[config.mk]
export PLATFORM = asap7
export DESIGN_NAME = clause_bound_accumulator
export DESIGN_NICKNAME = d
export VERILOG_FILES = /design/src/rtl/clause_bound_accumulator_pkg.sv /design/src/rtl/clause_bound_accumulator_bound_update.sv /design/src/rtl/clause_bound_accumulator.sv
export SDC_FILE = /design/constraint.sdc
export NUM_CORES = 1
export LEC_CHECK = 0
export BUFFER_PORTS_ARGS = -buffer_cell BUFx2_ASAP7_75t_R
export CORE_ASPECT_RATIO = 1.4
export CORE_MARGIN = 1.5
export CORE_UTILIZATION = 45
export CORNER = TC
export DETAILED_ROUTE_END_ITERATION = 16
export PLACE_DENSITY = 0.74
export SYNTH_ARGS = -nofsm -noshare
export SYNTH_HDL_FRONTEND = slang
export SYNTH_HIERARCHICAL = 1
export SYNTH_MINIMUM_KEEP_SIZE = 0
export SYNTH_SLANG_ARGS = --single-unit
[constraint.sdc]
# times in ps, capacitances in fF
create_clock -name in_clk -period 650 [get_ports in_clk]
set_clock_uncertainty 5 [all_clocks]
set_input_delay 65 -clock in_clk [delete_from_list [all_inputs] [get_ports in_clk]]
set_output_delay 65 -clock in_clk [all_outputs]
set_load 5 [all_outputs]
[src/rtl/clause_bound_accumulator_pkg.sv]
// Shared constants and state encoding for the clause bound accumulator.
// Bounds are signed; MIN/MAX here are for the default bound width.
package clause_bound_accumulator_pkg;

    localparam int BIT_WIDTH_OF_INTEGER_VARIABLE = 16;
    localparam int DEFAULT_NUMBER_OF_CLAUSES     = 4;

    typedef enum logic [1:0] {
        STATE_IDLE    = 2'd0,
        STATE_COLLECT = 2'd1,
        STATE_DONE    = 2'd2
    } state_t;

    localparam logic signed [BIT_WIDTH_OF_INTEGER_VARIABLE-1:0] SIGNED_MIN =
        {1'b1, {(BIT_WIDTH_OF_INTEGER_VARIABLE-1){1'b0}}};
    localparam logic signed [BIT_WIDTH_OF_INTEGER_VARIABLE-1:0] SIGNED_MAX =
        {1'b0, {(BIT_WIDTH_OF_INTEGER_VARIABLE-1){1'b1}}};

endpackage

[src/rtl/clause_bound_accumulator_bound_update.sv]
// Combinational intersection of one reduced clause (+/-)y <= b into [lower, upper].
// A lower candidate is -b, saturated so that negating the most negative value yields MAX.
module bound_update
    import clause_bound_accumulator_pkg::*;
#(
    parameter int BIT_WIDTH = BIT_WIDTH_OF_INTEGER_VARIABLE
) (
    input  logic signed [BIT_WIDTH-1:0] lower,
    input  logic signed [BIT_WIDTH-1:0] upper,
    input  logic signed [BIT_WIDTH-1:0] bias,
    input  logic                        sign,
    input  logic                        active,
    output logic signed [BIT_WIDTH-1:0] next_lower,
    output logic signed [BIT_WIDTH-1:0] next_upper
);

    localparam logic signed [BIT_WIDTH-1:0] MIN_VALUE = {1'b1, {(BIT_WIDTH-1){1'b0}}};
    localparam logic signed [BIT_WIDTH-1:0] MAX_VALUE = {1'b0, {(BIT_WIDTH-1){1'b1}}};

    logic signed [BIT_WIDTH-1:0] lower_candidate;

    always_comb begin
        lower_candidate = (bias == MIN_VALUE) ? MAX_VALUE : -bias;
        next_lower      = lower;
        next_upper      = upper;
        if (active) begin
            if (sign) begin
                if (bias < upper) begin
                    next_upper = bias;
                end
            end else begin
                if (lower_candidate > lower) begin
                    next_lower = lower_candidate;
                end
            end
        end
    end

endmodule

[src/rtl/clause_bound_accumulator.sv]
// Intersects a stream of reduced single-variable clauses into one interval
// [lower, upper] and reports, once per collection, whether it is non-empty.
module clause_bound_accumulator
    import clause_bound_accumulator_pkg::*;
#(
    parameter int BIT_WIDTH         = BIT_WIDTH_OF_INTEGER_VARIABLE,
    parameter int NUMBER_OF_CLAUSES = DEFAULT_NUMBER_OF_CLAUSES,
    parameter int COUNT_WIDTH       = $clog2(NUMBER_OF_CLAUSES + 1)
) (
    input  logic                        in_clk,
    input  logic                        in_reset,
    input  logic                        in_start,
    input  logic                        in_valid,
    input  logic signed [BIT_WIDTH-1:0] in_bias,
    input  logic                        in_sign,
    input  logic                        in_active,
    output logic                        out_ready,
    output logic                        out_busy,
    output logic signed [BIT_WIDTH-1:0] out_lower_bound,
    output logic signed [BIT_WIDTH-1:0] out_upper_bound,
    output logic                        out_feasible,
    output logic                        out_done
);

    // state   | meaning
    // IDLE    | holding last result, waiting for in_start
    // COLLECT | accepting clauses, bounds show running intersection
    // DONE    | result valid for one cycle; in_start restarts directly

    localparam logic signed [BIT_WIDTH-1:0] MIN_VALUE = {1'b1, {(BIT_WIDTH-1){1'b0}}};
    localparam logic signed [BIT_WIDTH-1:0] MAX_VALUE = {1'b0, {(BIT_WIDTH-1){1'b1}}};
    localparam logic [COUNT_WIDTH-1:0]      LAST_INDEX = COUNT_WIDTH'(NUMBER_OF_CLAUSES - 1);

    state_t                      state;
    logic [COUNT_WIDTH-1:0]      count;
    logic signed [BIT_WIDTH-1:0] lower_bound;
    logic signed [BIT_WIDTH-1:0] upper_bound;
    logic                        feasible;
    logic                        done;
    logic signed [BIT_WIDTH-1:0] next_lower;
    logic signed [BIT_WIDTH-1:0] next_upper;

    bound_update #(
        .BIT_WIDTH (BIT_WIDTH)
    ) u_bound_update (
        .lower      (lower_bound),
        .upper      (upper_bound),
        .bias       (in_bias),
        .sign       (in_sign),
        .active     (in_active),
        .next_lower (next_lower),
        .next_upper (next_upper)
    );

    always_ff @(posedge in_clk) begin
        if (in_reset) begin
            state       <= STATE_IDLE;
            count       <= '0;
            lower_bound <= '0;
            upper_bound <= '0;
            feasible    <= 1'b0;
            done        <= 1'b0;
        end else begin
            done <= 1'b0;
            case (state)
                STATE_IDLE: begin
                    if (in_start) begin
                        state       <= STATE_COLLECT;
                        count       <= '0;
                        lower_bound <= MIN_VALUE;
                        upper_bound <= MAX_VALUE;
                    end
                end
                STATE_COLLECT: begin
                    if (in_valid) begin
                        count       <= count + 1'b1;
                        lower_bound <= next_lower;
                        upper_bound <= next_upper;
                        if (count == LAST_INDEX) begin
                            state    <= STATE_DONE;
                            feasible <= (next_lower <= next_upper);
                            done     <= 1'b1;
                        end
                    end
                end
                STATE_DONE: begin
                    if (in_start) begin
                        state       <= STATE_COLLECT;
                        count       <= '0;
                        lower_bound <= MIN_VALUE;
                        upper_bound <= MAX_VALUE;
                    end else begin
                        state <= STATE_IDLE;
                    end
                end
                default: begin
                    state <= STATE_IDLE;
                end
            endcase
        end
    end

    // state is a flop, so these decodes are glitch-free
    assign out_ready       = (state == STATE_COLLECT);
    assign out_busy        = (state == STATE_COLLECT);
    assign out_lower_bound = lower_bound;
    assign out_upper_bound = upper_bound;
    assign out_feasible    = feasible;
    assign out_done        = done;

endmodule

[asap7_excerpts/config.mk]
# Some lines of asap7/config.mk
# The design's config.mk overrides what is set with ?=.
export DONT_USE_CELLS          = *x1p*_ASAP7* *xp*_ASAP7*
export DONT_USE_CELLS          += SDF* ICG*
export IO_PLACER_H             ?= M4
export IO_PLACER_V             ?= M5
export PLACE_DENSITY ?= 0.60
export MIN_ROUTING_LAYER       ?= M2
export MIN_CLK_ROUTING_LAYER   ?= M4
export MAX_ROUTING_LAYER       ?= M7
[asap7_excerpts/tech.lef]
# Some lines of asap7/lef/asap7_tech_1x_201209.lef
LAYER M2
  TYPE ROUTING ;
  DIRECTION HORIZONTAL ;
  WIDTH 0.018 ;
  PITCH 0.045 0.036 ;
END M2
LAYER M3
  TYPE ROUTING ;
  DIRECTION VERTICAL ;
  PITCH 0.036 ;
  WIDTH 0.018 ;
END M3
LAYER M4
  TYPE ROUTING ;
  DIRECTION HORIZONTAL ;
  PITCH 0.048 ;
  WIDTH 0.024 ;
END M4
LAYER M5
  TYPE ROUTING ;
  DIRECTION VERTICAL ;
  PITCH 0.048 ;
  WIDTH 0.024 ;
END M5
LAYER M6
  TYPE ROUTING ;
  DIRECTION HORIZONTAL ;
  PITCH 0.064 ;
  WIDTH 0.032 ;
END M6
LAYER M7
  TYPE ROUTING ;
  DIRECTION VERTICAL ;
  PITCH 0.064 ;
  WIDTH 0.032 ;
  TYPE ROUTING ;
  DIRECTION VERTICAL ;
END M7
# Some lines of asap7/lef/asap7sc7p5t_28_R_1x_220121a.lef
SITE asap7sc7p5t
  CLASS CORE ;
  SIZE 0.054 BY 0.270 ;
END asap7sc7p5t
[asap7_excerpts/setRC.tcl]
# Some lines of asap7/setRC.tcl
# kohm/um and fF/um, for estimates until the routed wires are extracted.
set_layer_rc -layer M2 -resistance 4.62311E-02 -capacitance 1.84542E-01
set_layer_rc -layer M3 -resistance 3.63251E-02 -capacitance 1.53955E-01
set_layer_rc -layer M4 -resistance 2.03083E-02 -capacitance 1.89434E-01
set_layer_rc -layer M5 -resistance 1.93005E-02 -capacitance 1.71593E-01
set_layer_rc -layer M6 -resistance 1.18619E-02 -capacitance 1.76146E-01
set_layer_rc -layer M7 -resistance 1.25311E-02 -capacitance 1.47030E-01
set_wire_rc -signal -resistance 3.23151E-02 -capacitance 1.73323E-01
set_wire_rc -clock -resistance 5.13971E-02 -capacitance 1.44549E-01
[asap7_excerpts/cells.lib]
/* Excerpt of the cell library that the flow read, with its values unchanged. It holds, for a
   selection of cell families, the type with the most instances after synthesis of run 1. It also
   covers part of the worst setup path after layout of run 1. Some of that path's arcs have their
   delay table, with only the index points near the path's slews and loads. Of an arc's conditions,
   only those that set its delay on the path are kept. Units and nominal conditions, the same in
   each file, are given once. Other cells, attributes and tables are omitted. */
/* asap7/lib/NLDM/asap7sc7p5t_AO_RVT_TT_nldm_211120.lib.gz */
library (asap7sc7p5t_AO_RVT_TT_nldm_211120) {
  delay_model : table_lookup;
  capacitive_load_unit (1,ff);
  leakage_power_unit : "1pW";
  time_unit : "1ps";
  voltage_unit : "1V";
  input_threshold_pct_fall : 50;
  input_threshold_pct_rise : 50;
  nom_temperature : 25;
  nom_voltage : 0.7;
  output_threshold_pct_fall : 50;
  output_threshold_pct_rise : 50;
  slew_lower_threshold_pct_fall : 10;
  slew_lower_threshold_pct_rise : 10;
  slew_upper_threshold_pct_fall : 90;
  slew_upper_threshold_pct_rise : 90;
  operating_conditions (PVT_0P7V_25C) {
    process : 1;
    temperature : 25;
    voltage : 0.7;
  }
  lu_table_template (delay_template_7x7_x1) {
    variable_1 : input_net_transition;
    variable_2 : total_output_net_capacitance;
  }
  cell (AO221x1_ASAP7_75t_R) {
    area : 0.1458;
    leakage_power () {
      value : 116.07;
    }
    pin (Y) {
      direction : output;
      function : "(A1 * A2) + (B1 * B2) + (C)";
    }
    pin (A1) {
      direction : input;
      capacitance : 0.47191;
    }
    pin (A2) {
      direction : input;
      capacitance : 0.437606;
    }
    pin (B1) {
      direction : input;
      capacitance : 0.517836;
    }
    pin (B2) {
      direction : input;
      capacitance : 0.484954;
    }
    pin (C) {
      direction : input;
      capacitance : 0.481658;
    }
  }
  cell (AOI22x1_ASAP7_75t_R) {
    area : 0.1458;
    pin (Y) {
      direction : output;
      function : "(!A1 * !B1) + (!A1 * !B2) + (!A2 * !B1) + (!A2 * !B2)";
      timing () {
        related_pin : "A2";
        timing_sense : negative_unate;
        timing_type : combinational;
        when : "(A1 * !B1 * B2)";
        cell_rise (delay_template_7x7_x1) {
          index_1 ("10, 20, 40");
          index_2 ("0.72, 1.44");
          values ( \
            "12.8441, 15.8025", \
            "15.9519, 18.8984", \
            "20.5719, 24.5059" \
          );
        }
      }
    }
    pin (A1) {
      direction : input;
      capacitance : 1.07125;
    }
    pin (A2) {
      direction : input;
      capacitance : 1.20547;
    }
    pin (B1) {
      direction : input;
      capacitance : 0.977455;
    }
    pin (B2) {
      direction : input;
      capacitance : 1.12135;
    }
  }
}
/* asap7/lib/NLDM/asap7sc7p5t_INVBUF_RVT_TT_nldm_220122.lib.gz */
library (asap7sc7p5t_INVBUF_RVT_TT_nldm_211120) {
  cell (INVx1_ASAP7_75t_R) {
    area : 0.04374;
    leakage_power () {
      value : 51.1588;
    }
    pin (Y) {
      direction : output;
      function : "!A";
    }
    pin (A) {
      direction : input;
      capacitance : 0.619928;
    }
  }
}
/* asap7/lib/NLDM/asap7sc7p5t_OA_RVT_TT_nldm_211120.lib.gz */
library (asap7sc7p5t_OA_RVT_TT_nldm_211120) {
  cell (OA21x2_ASAP7_75t_R) {
    area : 0.10206;
    leakage_power () {
      value : 177.822;
    }
    pin (Y) {
      direction : output;
      function : "(A1 * B) + (A2 * B)";
    }
    pin (A1) {
      direction : input;
      capacitance : 0.554684;
    }
    pin (A2) {
      direction : input;
      capacitance : 0.584891;
    }
    pin (B) {
      direction : input;
      capacitance : 0.572654;
    }
  }
}
/* asap7/lib/NLDM/asap7sc7p5t_SEQ_RVT_TT_nldm_220123.lib */
library (asap7sc7p5t_SEQ_RVT_TT_nldm_220123) {
  cell (DFFHQNx1_ASAP7_75t_R) {
    area : 0.2916;
    leakage_power () {
      value : 229.737;
    }
    pin (QN) {
      direction : output;
      function : "IQN";
    }
    pin (CLK) {
      direction : input;
      capacitance : 0.474736;
    }
    pin (D) {
      direction : input;
      capacitance : 0.558822;
    }
    ff (IQN,IQNN) {
      clocked_on : "CLK";
      next_state : "!D";
    }
  }
}
/* asap7/lib/NLDM/asap7sc7p5t_SIMPLE_RVT_TT_nldm_211120.lib.gz */
library (asap7sc7p5t_SIMPLE_RVT_TT_nldm_211120) {
  lu_table_template (delay_template_7x7_x1) {
    variable_1 : input_net_transition;
    variable_2 : total_output_net_capacitance;
  }
  cell (AND3x4_ASAP7_75t_R) {
    area : 0.20412;
    pin (Y) {
      direction : output;
      function : "(A * B * C)";
      timing () {
        related_pin : "B";
        timing_sense : positive_unate;
        timing_type : combinational;
        cell_rise (delay_template_7x7_x1) {
          index_1 ("20, 40");
          index_2 ("2.88, 5.76");
          values ( \
            "31.0746, 35.2876", \
            "35.4894, 39.7182" \
          );
        }
      }
    }
    pin (A) {
      direction : input;
      capacitance : 0.994911;
    }
    pin (B) {
      direction : input;
      capacitance : 0.952843;
    }
    pin (C) {
      direction : input;
      capacitance : 0.984791;
    }
  }
  cell (NAND2x1_ASAP7_75t_R) {
    area : 0.08748;
    pin (Y) {
      direction : output;
      function : "(!A) + (!B)";
      timing () {
        related_pin : "A";
        timing_sense : negative_unate;
        timing_type : combinational;
        cell_rise (delay_template_7x7_x1) {
          index_1 ("5, 10, 20");
          index_2 ("0.72, 1.44");
          values ( \
            "10.3771, 13.3413", \
            "12.0925, 15.154", \
            "15.7507, 18.7545" \
          );
        }
      }
    }
    pin (A) {
      direction : input;
      capacitance : 0.990183;
    }
    pin (B) {
      direction : input;
      capacitance : 0.990331;
    }
  }
  cell (NOR2x1_ASAP7_75t_R) {
    area : 0.08748;
    leakage_power () {
      value : 82.0628;
    }
    pin (Y) {
      direction : output;
      function : "(!A * !B)";
    }
    pin (A) {
      direction : input;
      capacitance : 1.00136;
    }
    pin (B) {
      direction : input;
      capacitance : 1.01718;
    }
  }
  cell (OR5x1_ASAP7_75t_R) {
    area : 0.11664;
    pin (Y) {
      direction : output;
      function : "(A) + (B) + (C) + (D) + (E)";
      timing () {
        related_pin : "E";
        timing_sense : positive_unate;
        timing_type : combinational;
        cell_fall (delay_template_7x7_x1) {
          index_1 ("5, 10");
          index_2 ("1.44, 2.88");
          values ( \
            "49.9858, 57.2298", \
            "51.051, 58.3369" \
          );
        }
      }
    }
    pin (A) {
      direction : input;
      capacitance : 0.516661;
    }
    pin (B) {
      direction : input;
      capacitance : 0.469667;
    }
    pin (C) {
      direction : input;
      capacitance : 0.468006;
    }
    pin (D) {
      direction : input;
      capacitance : 0.468636;
    }
    pin (E) {
      direction : input;
      capacitance : 0.505944;
    }
  }
}
The excerpt's cells in the synthesized netlist of run 1:

Cells by type
* INVx1: count 109, area of all instances 4.768 sq um
* DFFHQNx1: count 39, area of all instances 11.372 sq um
* OA21x2: count 37, area of all instances 3.776 sq um
* NOR2x1: count 35, area of all instances 3.062 sq um
* AO221x1: count 26, area of all instances 3.791 sq um
* AOI22x1: count 26, area of all instances 3.791 sq um
* NAND2x1: count 20, area of all instances 1.750 sq um
* OR5x1: count 3, area of all instances 0.350 sq um
* AND3x4: count 2, area of all instances 0.408 sq um
* other types (41): count 271, area of all instances 32.776 sq um
* total: count 568, area of all instances 65.843 sq um

Slew, load and delay along the final worst setup path of run 1:

Loads are pin plus wire capacitance. Wire resistance can move a delay away from a plain table lookup.

* path type: input -> register
* input arrival: 65.0 ps

Arc by arc
* BUFx2: timing arc A -> Y, edges fall -> fall, wire delay to the input 0.0 ps, slew at the input 0.1 ps, load capacitance 1.21 fF, arc delay 16.3 ps
* OR5x1: timing arc E -> Y, edges fall -> fall, wire delay to the input 0.1 ps, slew at the input 8.8 ps, load capacitance 1.86 fF, arc delay 52.8 ps
* BUFx6f: timing arc A -> Y, edges fall -> fall, wire delay to the input 0.3 ps, slew at the input 25.2 ps, load capacitance 12.74 fF, arc delay 28.2 ps
* NOR2x2: timing arc B -> Y, edges fall -> rise, wire delay to the input 2.2 ps, slew at the input 22.3 ps, load capacitance 6.04 fF, arc delay 22.9 ps
* AND3x4: timing arc B -> Y, edges rise -> rise, wire delay to the input 0.5 ps, slew at the input 36.8 ps, load capacitance 3.38 fF, arc delay 35.3 ps
* BUFx3: timing arc A -> Y, edges rise -> rise, wire delay to the input 0.3 ps, slew at the input 16.2 ps, load capacitance 9.89 fF, arc delay 30.2 ps
* AOI221x1: timing arc A1 -> Y, edges rise -> fall, wire delay to the input 2.8 ps, slew at the input 36.2 ps, load capacitance 1.37 fF, arc delay 29.6 ps
* AOI22x1: timing arc A2 -> Y, edges fall -> rise, wire delay to the input 0.1 ps, slew at the input 34.4 ps, load capacitance 1.11 fF, arc delay 21.2 ps
* AND3x4: timing arc C -> Y, edges rise -> rise, wire delay to the input 0.1 ps, slew at the input 23.7 ps, load capacitance 2.97 fF, arc delay 31.9 ps
* AOI221x1: timing arc B2 -> Y, edges rise -> fall, wire delay to the input 0.4 ps, slew at the input 14.7 ps, load capacitance 1.22 fF, arc delay 18.2 ps
* BUFx6f: timing arc A -> Y, edges fall -> fall, wire delay to the input 0.0 ps, slew at the input 30.4 ps, load capacitance 11.24 fF, arc delay 30.0 ps
* NAND2x2: timing arc B -> Y, edges fall -> rise, wire delay to the input 0.4 ps, slew at the input 18.7 ps, load capacitance 6.76 fF, arc delay 24.1 ps
* AOI22x1: timing arc A2 -> Y, edges rise -> fall, wire delay to the input 0.5 ps, slew at the input 38.9 ps, load capacitance 3.59 fF, arc delay 27.0 ps
* XOR2x1: timing arc A -> Y, edges fall -> fall, wire delay to the input 0.3 ps, slew at the input 34.4 ps, load capacitance 0.64 fF, arc delay 29.7 ps
* AO221x1: timing arc C -> Y, edges fall -> fall, wire delay to the input 0.1 ps, slew at the input 15.0 ps, load capacitance 0.83 fF, arc delay 32.3 ps
* OR4x1: timing arc D -> Y, edges fall -> fall, wire delay to the input 0.1 ps, slew at the input 13.0 ps, load capacitance 0.77 fF, arc delay 38.5 ps
* OR4x1: timing arc D -> Y, edges fall -> fall, wire delay to the input 0.1 ps, slew at the input 14.2 ps, load capacitance 1.09 fF, arc delay 40.5 ps
* NAND2x1: timing arc A -> Y, edges fall -> rise, wire delay to the input 0.1 ps, slew at the input 16.6 ps, load capacitance 0.56 fF, arc delay 13.9 ps
* AO32x2: timing arc B1 -> Y, edges rise -> rise, wire delay to the input 0.0 ps, slew at the input 13.5 ps, load capacitance 0.61 fF, arc delay 28.4 ps

* data arrival time: 624.5 ps
* required time: 690.2 ps
* setup slack: 65.7 ps

==> results of run 1 <==
==> layer usage <==
metal	up-vias	global-route usage, %	wire length (um)
M7	-	0	0
M4	48	1.038	106
M5	0	2.274	49
M6	0	0	0
M1	2133	-	-
M3	290	19.10	875
M2	3060	17.15	575
==> power by group through the flow <==
stage	Clock (mW)	Combinational, mW	Sequential (mW)
finish	0.0497	0.107	0.0778
global route	0.0522	0.111	0.0780
CTS	0.0501	0.107	0.0778
detailed placement	0	0.106	0.0806
global placement	0	0.105	0.0806
floorplan	0	0.0884	0.0803
==> through the flow <==
| step | std cells | worst slack (ps) | power (mW) |
|---|---|---|---|
| 6_report | 737 | 65.67 | 0.2346 |
| 5_1_grt | 737 | 48.39 | 0.2411 |
| 4_1_cts | 737 | 69.11 | 0.2345 |
| 3_5_place_dp | 729 | 2.329 | 0.1871 |
| 3_3_place_gp | 728 | 11.07 | 0.1851 |
| 2_1_floorplan | 568 | 3.768 | 0.1687 |
==> worst max-delay path, cell delays in order <==
cell and delay (ps):
BUFx2 16, OR5x1 53, BUFx6f 28, NOR2x2 23
AND3x4 35, BUFx3 30, AOI221x1 30, AOI22x1 21
AND3x4 32, AOI221x1 18, BUFx6f 30, NAND2x2 24
AOI22x1 27, XOR2x1 30, AO221x1 32, OR4x1 39
OR4x1 41, NAND2x1 14, AO32x2 28
==> registers in the layout, summed over array words and instances, names as in the netlist <==
| register | flops |
|---|---|
| state | 2 |
| count | 3 |
| out_upper_bound | 16 |
| out_lower_bound | 16 |
| out_feasible | 1 |
| out_done | 1 |
==> synthesized netlist by cell type (4+ instances only) <==
cell type and instances:
AND2x2 17, AND3x1 20, AND4x1 5, AO211x2 17, AO21x1 22, AO21x2 8, AO221x1 26, AO32x1 4
AOI21x1 11, AOI22x1 26, BUFx2 25, BUFx6f 5, DFFHQNx1 39, INVx1 109, MAJx2 7, NAND2x1 20
NAND3x1 6, NOR2x1 35, NOR3x1 5, OA211x2 15, OA21x2 37, OA31x2 6, OAI21x1 9, OR2x2 7
OR3x1 17, OR4x1 10, XNOR2x2 16, XOR2x2 8
==> how the worst max path moves through the flow <==
stage | start | end | slack (ps) | depth (start not counted)
CTS | in_bias[1] | out_feasible | 69 | 19
global placement | in_bias[1] | out_feasible | 11 | 19
floorplan | in_bias[2] | out_feasible | 4 | 18
finish | in_bias[1] | out_feasible | 66 | 19
global route | in_bias[1] | out_feasible | 48 | 19
detailed placement | in_bias[1] | out_feasible | 2 | 19
==> area by class of cell <==
type                    instances  area, um^2  share of cell area [%]
multi-input cells             384       46.48                   62.73
inverters                     109       4.768                   6.434
clock buffers                   7      0.8311                   1.122
well taps                     104       3.033                   4.093
repair buffers                 93       7.538                   10.17
flip-flops and latches         39       11.37                   15.35
clock inverters                 1     0.07290                 0.09839
==> kinds of logic after synthesis <==
group	after synthesis	synth area share (%)
buffers and inverters	145	12.13
XOR/XNOR	25	6.112
flip-flops	39	17.27
AND/OR/NAND/NOR	158	23.63
adder cells (fa/ha/maj)	8	1.616
AO/OA/AOI/OAI	193	39.24
==> flow_metrics.tcl, run 1 <==
set metrics [dict create \
    final_layout_size_suffix_gt1_share_pct 40.44 \
    tightest_slew_ps 185.0 \
    port-buffer-count 57 \
    clkPwrFrac_pct 21.2 \
    setup_violations 0 \
    worstPathRequired_ps 690 \
    min_period_ps 584.3 \
    async_reset_ff_share_pct 0 \
    cp.arrival_ps 625 \
    mostFrequentLayoutCells "109 x INVx1, 57 x BUFx2, 39 x DFFHQNx1" \
    synthFlopType "DFFHQNx1" \
    clock.fmax_mhz 1711 \
    cts_setup_buffers 0 \
    yosysTopAreaCellShare_pct 17.27 \
    crit_fanout 16 \
    io_pins 58 \
    ir_worst_vdd_uv 1385 \
    rsz0062_at_grt "no" \
    comb_power_share_pct 45.7 \
    routed_wl_mm 1.606 \
    synthCells 568 \
    rr_worst_depth 17 \
    r2r_start "out_upper_bound[4]" \
    slew_viol_final 0 \
    cts_buffers 5 \
    p_int_uw 146.0 \
    layout.cells.most_common "INVx1" \
    end_kind "register" \
    maxCapViolCount 0 \
    yosys.area.top_type "DFFHQNx1" \
    final_nets 654 \
    grt_start_max_net_pins 41 \
    syn_area_um2 65.84 \
    synth_area_per_cell_um2 0.1159 \
    power_density_nw_per_um2 3166 \
    fillCellCount 764 \
    drt-initial-drc-count 150 \
    status "complete, no violations" \
    r2r_end "out_feasible" \
    rows 52 \
    utilization_pct 51.71 \
    synth_area_leaders "DFFHQNx1 17%, INVx1 7.2%, AO211x2 6.0%" \
    clock_latency_ps 58 \
    vias 5531 \
    synth.distinct_cells 50 \
    start_util_pct 45.95 \
    cts_buffer_depth 2 \
    hold_path_class "input pin to register" \
    ys_ff_latch 39 \
    max-slew-margin-rel_pct 42.17 \
    ant_nets 0 \
    dieWidth_um 13.22 \
    dieArea_um2 228.9 \
    seq_power_share_pct 33.2 \
    area_delta_synth_final_pct 12.53 \
    cts_tree "built" \
    swShare_pct 37.75 \
    ys_warn_count 33 \
    die_h_um 17.31 \
    cts_resized 0 \
    start_kind "input pin" \
    p_leak_nw 62.13 \
    hold_slack_ps 28.58 \
    ctsHoldBuffers 0 \
    antennaDiodeCount 0 \
    clkTransAtPathRegs_ps 25 \
    hold_start "in_start" \
    track_usage_pct 8.282 \
    min_delay_path_depth 3 \
    via_per_inst 7.505 \
    cts_root_buf "BUFx4" \
    drcViolationCount 0 \
    grt_pass1_vias 5108 \
    critPathKind "input pin to register" \
    hpwl_mm 1.314 \
    grt_pass1_wl_mm 2.525 \
    syn_nets 590 \
    place_congestion 0.5916 \
    fin_setup_tns_ps 0 \
    wl_per_cell_um 2.179 \
    core_um2 143.3 \
    finalCritPeriodShare_pct 89.90 \
    dpl_cell_area_um2 73.19 \
    final_area_um2 74.10 \
    htreeDepth 2 \
    worstHoldEndpoint "state[0]" \
    yosysSeqAreaShare_pct 17.27 \
    drtPass1Iterations 4 \
    overflow 0 \
    cts.sinks 39 \
    rrSetupSlack_ps 68 \
    p_switching_uw 88.57 \
    finalHoldViolCount 0 \
]
(Power assumes the default switching activity.)
==> inputs of run 2 (changes only) <==
--- a/config.mk
+++ b/config.mk
@@ -6,12 +6,12 @@
 export NUM_CORES = 1
 export LEC_CHECK = 0
 export BUFFER_PORTS_ARGS = -buffer_cell BUFx2_ASAP7_75t_R
-export CORE_ASPECT_RATIO = 1.4
+export CORE_ASPECT_RATIO = 0.5
 export CORE_MARGIN = 1.5
-export CORE_UTILIZATION = 45
+export CORE_UTILIZATION = 54
 export CORNER = TC
 export DETAILED_ROUTE_END_ITERATION = 16
-export PLACE_DENSITY = 0.74
+export PLACE_DENSITY = 0.85
 export SYNTH_ARGS = -nofsm -noshare
 export SYNTH_HDL_FRONTEND = slang
 export SYNTH_HIERARCHICAL = 1
==> run 2 against run 1 <==
Compared with the run above: flip-flop and latch count unchanged; worst setup slack got worse by 16 ps; maximum frequency decreased by 2.6%; combinational power about the same; sequential power about the same; power decreased by 1.6%; critical path type is now register to register.
==> flow_metrics.tcl, run 2 (synthesized netlist as in run 1, its figures left out) <==
set metrics [dict create \
    ir_worst_vdd_uv 1512 \
    cp_cell_sequence "INVx1 > INVx1 > OA211x2 > AO21x1 > AO21x1 > OA211x2 > OR4x1 > AO21x1 > AOI21x1 > OA21x2 > XOR2x1 > AO221x1 > OR4x1 > OR4x1 > NAND2x1 > AO32x2" \
    final_area_um2 72.42 \
    overflow 0 \
    slew_viol_final 0 \
    place_congestion 0.6380 \
    ctsHoldBuffers 0 \
    final_nets 650 \
    clock.fmax_mhz 1666 \
    cts_buffer_depth 2 \
    track_usage_pct 9.301 \
    antennaDiodeCount 0 \
    cts.sinks 39 \
    cts_resized 0 \
    ant_nets 0 \
    m3WireLength_um 696 \
    cts_tree "built" \
    critPathKind "register to register" \
    wl_m4_um 230 \
    r2r_start "out_upper_bound[4]" \
    end_kind "register" \
    status "complete, no violations" \
    start_kind "register" \
    fillCellCount 616 \
    core_um2 117.6 \
    drt-initial-drc-count 138 \
    drcViolationCount 0 \
    dpl_cell_area_um2 71.56 \
    utilization_pct 61.59 \
    cp-startpoint "out_upper_bound[4]" \
    start_util_pct 56.00 \
    maxCapViolCount 0 \
    grt_pass1_wl_mm 2.422 \
    max-slew-margin-rel_pct 39.13 \
    wl_m2_um 589 \
    finalCritPeriodShare_pct 92.32 \
    cp_slowest_cell "AOI21x1" \
    cp.arrival_ps 640 \
    cts_setup_buffers 0 \
    routed_wl_mm 1.560 \
    mostFrequentLayoutCells "109 x INVx1, 59 x BUFx2, 39 x DFFHQNx1" \
    area_delta_synth_final_pct 9.987 \
    hold_start "in_start" \
    die_h_um 10.81 \
    rows 28 \
    dieArea_um2 201.2 \
    final_layout_size_suffix_gt1_share_pct 40.06 \
    setup_violations 0 \
    clkTransAtPathRegs_ps 22 \
    crit_fanout 15 \
    p_leak_nw 61.67 \
    clock_latency_ps 56 \
    tightest_slew_ps 194.8 \
    wl_per_cell_um 2.277 \
    hpwl_mm 1.261 \
    htreeDepth 2 \
    layout.cells.most_common "INVx1" \
    via_per_inst 8.206 \
    cts_root_buf "BUFx4" \
    io_pins 58 \
    worstPathRequired_ps 690 \
    vias 5621 \
    min_period_ps 600.1 \
    cts_buffers 5 \
    grt_pass1_vias 4900 \
    dieWidth_um 18.62 \
    port-buffer-count 57 \
    grt_start_max_net_pins 41 \
    rsz0062_at_grt "no" \
    drtPass1Iterations 6 \
    finalHoldViolCount 0 \
    max_stage_delay_ps 63 \
    hold_path_class "input pin to register" \
    power_density_nw_per_um2 3188 \
]
## run 2: cell count changes in the layout (fill, tap and decap cells not counted), sizes merged
cell,change
BUF,-3
INV,-1
## run 2: per-layer routing
metal / part of all wire (%) / track usage (%)
M5: 2.8 / 1.771
M7: 0 / 0
M6: 0 / 0
M4: 15 / 2.346
M2: 38 / 23.23
M3: 45 / 17.53
## run 2: path summary, 6_finish.rpt
| check | to | slack (ps) | cells after the start |
|---|---|---|---|
| max | out_feasible | 50 | 16 |
| min reg2reg | count[2] | 49 | 1 |
| min | state[0] | 29 | 3 |
| max reg2reg | out_feasible | 50 | 16 |
## run 2: layout make-up
type / count / area (um^2) / share of cell area [%]
Multi-Input combinational cell: 384 / 46.48 / 64.18
Sequential cell: 39 / 11.37 / 15.70
Timing Repair Buffer: 89 / 7.305 / 10.09
Inverter: 109 / 4.768 / 6.583
Tap cell: 56 / 1.633 / 2.255
Clock buffer: 8 / 0.8602 / 1.188
## run 2: power breakdown
part	internal, mW	switching, mW
clock	0.0234	0.0225
combinational	0.0467	0.0604
sequential	0.0755	0.00238
total	0.146	0.0852
## run 2: worst max-delay path, delay by kind of cell (launching register included)
kind                      cells  cell delay, ps
DFF                           1              56
buffers and inverters         2              43
AOI/OAI and AO/OA             9             335
xor gates and xnor gates      1              13
and+or+nand+nor               4             133
## run 2: through the flow
step	hold slack (ps)	worst slack (ps)	TNS (ps)	instances	power, mW
global placement	47.20	-1.843	-1.843	675	0.1845
detailed placement	48.23	-6.348	-6.348	677	0.1868
global route	29.46	32.85	0	685	0.2373
finish	29.44	49.89	0	685	0.2309
CTS	28.99	53.55	0	685	0.2304
floorplan	45.54	3.768	0	568	0.1687
==> inputs of run 3 (changes only) <==
--- a/config.mk
+++ b/config.mk
@@ -12,6 +12,7 @@
 export CORNER = TC
 export DETAILED_ROUTE_END_ITERATION = 16
 export PLACE_DENSITY = 0.85
+export SETUP_SLACK_MARGIN = 50.0
 export SYNTH_ARGS = -nofsm -noshare
 export SYNTH_HDL_FRONTEND = slang
 export SYNTH_HIERARCHICAL = 1
==> run 3 against run 2 <==
Compared with the run above: sequential share of layout area barely moved; combinational power barely moved; via count rose by 0.23%; maximum frequency rose by 1.9%; non-clock buffer count fell by 1; cell area fell by 0.26%; routed wire length rose by 1.7%; die area did not move; critical path type is now input pin to register; cell count did not move.
==> flow_metrics.tcl, run 3 (synthesized netlist as in run 1, its figures left out) <==
set metrics [dict create \
    finalCritPeriodShare_pct 90.63 \
    clkTransAtPathRegs_ps 25 \
    min_period_ps 589.1 \
    r2r_start "out_lower_bound[10]" \
    critPathKind "input pin to register" \
    end_kind "register" \
    via_per_inst 8.225 \
    wl_m4_um 252 \
    clock_latency_ps 57 \
    hold_path_class "input pin to register" \
    mostFrequentLayoutCells "109 x INVx1, 58 x BUFx2, 39 x DFFHQNx1" \
    antennaDiodeCount 0 \
    die_h_um 10.81 \
    grt_pass1_vias 4858 \
    status "complete, no violations" \
    ir_worst_vdd_uv 1642 \
    place_congestion 0.6342 \
    start_util_pct 56.00 \
    cts.sinks 39 \
    m3WireLength_um 710 \
    port-buffer-count 57 \
    dpl_cell_area_um2 71.18 \
    htreeDepth 2 \
    power_density_nw_per_um2 3126 \
    io_pins 58 \
    dp.cells 674 \
    final_nets 650 \
    p_leak_nw 61.24 \
    tightest_slew_ps 190.3 \
    maxCapViolCount 0 \
    drt-initial-drc-count 212 \
    dieWidth_um 18.62 \
    cts_buffers 5 \
    setup_violations 0 \
    overflow 0 \
    track_usage_pct 9.302 \
    hpwl_mm 1.269 \
    hold_start "in_start" \
    crit_fanout 14 \
    cts_root_buf "BUFx4" \
    grt_pass1_wl_mm 2.432 \
    drtPass1Iterations 4 \
    vias 5634 \
    fin_total_pwr_uw 225.8 \
    core_um2 117.6 \
    max-slew-margin-rel_pct 40.53 \
    clock.fmax_mhz 1697 \
    finalHoldViolCount 0 \
    start_kind "input pin" \
    dieArea_um2 201.2 \
    drcViolationCount 0 \
    ant_nets 0 \
    layout.cells.most_common "INVx1" \
    rows 28 \
    slew_viol_final 0 \
    final_area_um2 72.23 \
    cp.arrival_ps 627 \
    wl_per_cell_um 2.317 \
    area_delta_synth_final_pct 9.699 \
    grt_start_max_net_pins 41 \
    final_cells 685 \
    wl_m2_um 584 \
    fin_setup_tns_ps 0 \
    worstPathRequired_ps 687 \
    cts_tree "built" \
    routed_wl_mm 1.587 \
    cts_buffer_depth 2 \
    rsz0062_at_grt "no" \
    final_layout_size_suffix_gt1_share_pct 39.90 \
    cp-startpoint "in_bias[1]" \
]
-- run 3: per-stage QoR --
step	hold WS, ps	setup slack [ps]	util (%)
2_1_floorplan	45.54	13.31	-
3_3_place_gp	47.13	11.05	60.29
3_5_place_dp	46.85	5.531	60.54
4_1_cts	28.54	62.79	61.16
5_1_grt	27.87	50.16	61.43
6_report	28.11	60.88	61.43
-- run 3: power breakdown --
| group | leakage (nW) | internal, mW | switching [mW] | total (mW) |
|---|---|---|---|---|
| combinational | 51.7 | 0.0462 | 0.0607 | 0.107 |
| sequential | 8.70 | 0.0755 | 0.00244 | 0.0779 |
| clock | 0.819 | 0.0167 | 0.0241 | 0.0409 |
-- run 3: layout make-up --
class,instances,area [um^2]
Multi-Input combinational cell,385,46.57
Fill cell,598,45.34
Sequential cell,39,11.37
Timing Repair Buffer,88,7.159
Inverter,109,4.768
Tap cell,56,1.633
Clock buffer,6,0.5832
Clock inverter,2,0.1458
-- run 3: repair_timing --
| action | 4_1_cts | 5_1_grt |
|---|---|---|
| setup buffers | 0 | 2 |
| endpoints found under the hold margin | 0 | 0 |
| endpoints found under the setup margin | 0 | 1 |
| hold buffers | 0 | 0 |
| resized for setup | 0 | 0 |
-- run 3: layer usage --
metal	GRT usage, %	up-vias
M2	23.66	2950
M6	0	0
M5	1.834	2
M3	17.50	503
M7	0	-
M1	-	2127
M4	1.862	52
-- run 3: worst paths after layout --
kind / to / slack (ps) / cells past startpoint
worst max-delay path: out_feasible / 61 / 18
worst min-delay path: state[0] / 28 / 3
worst max register to register: out_feasible / 76 / 17
worst min register to register: count[2] / 47 / 1
-- run 3: critical path, cell delays in order --
cell	delay [ps]
BUFx2	17
OR5x1	50
BUFx6f	28
OR2x2	32
OR4x1	51
NAND3x1	22
AND4x2	39
AND3x4	31
AO211x2	52
BUFx3	31
AO21x1	19
OA21x2	28
XNOR2x2	37
OA211x2	38
NAND2x1	17
OR2x2	20
AO221x1	18
AO32x2	27
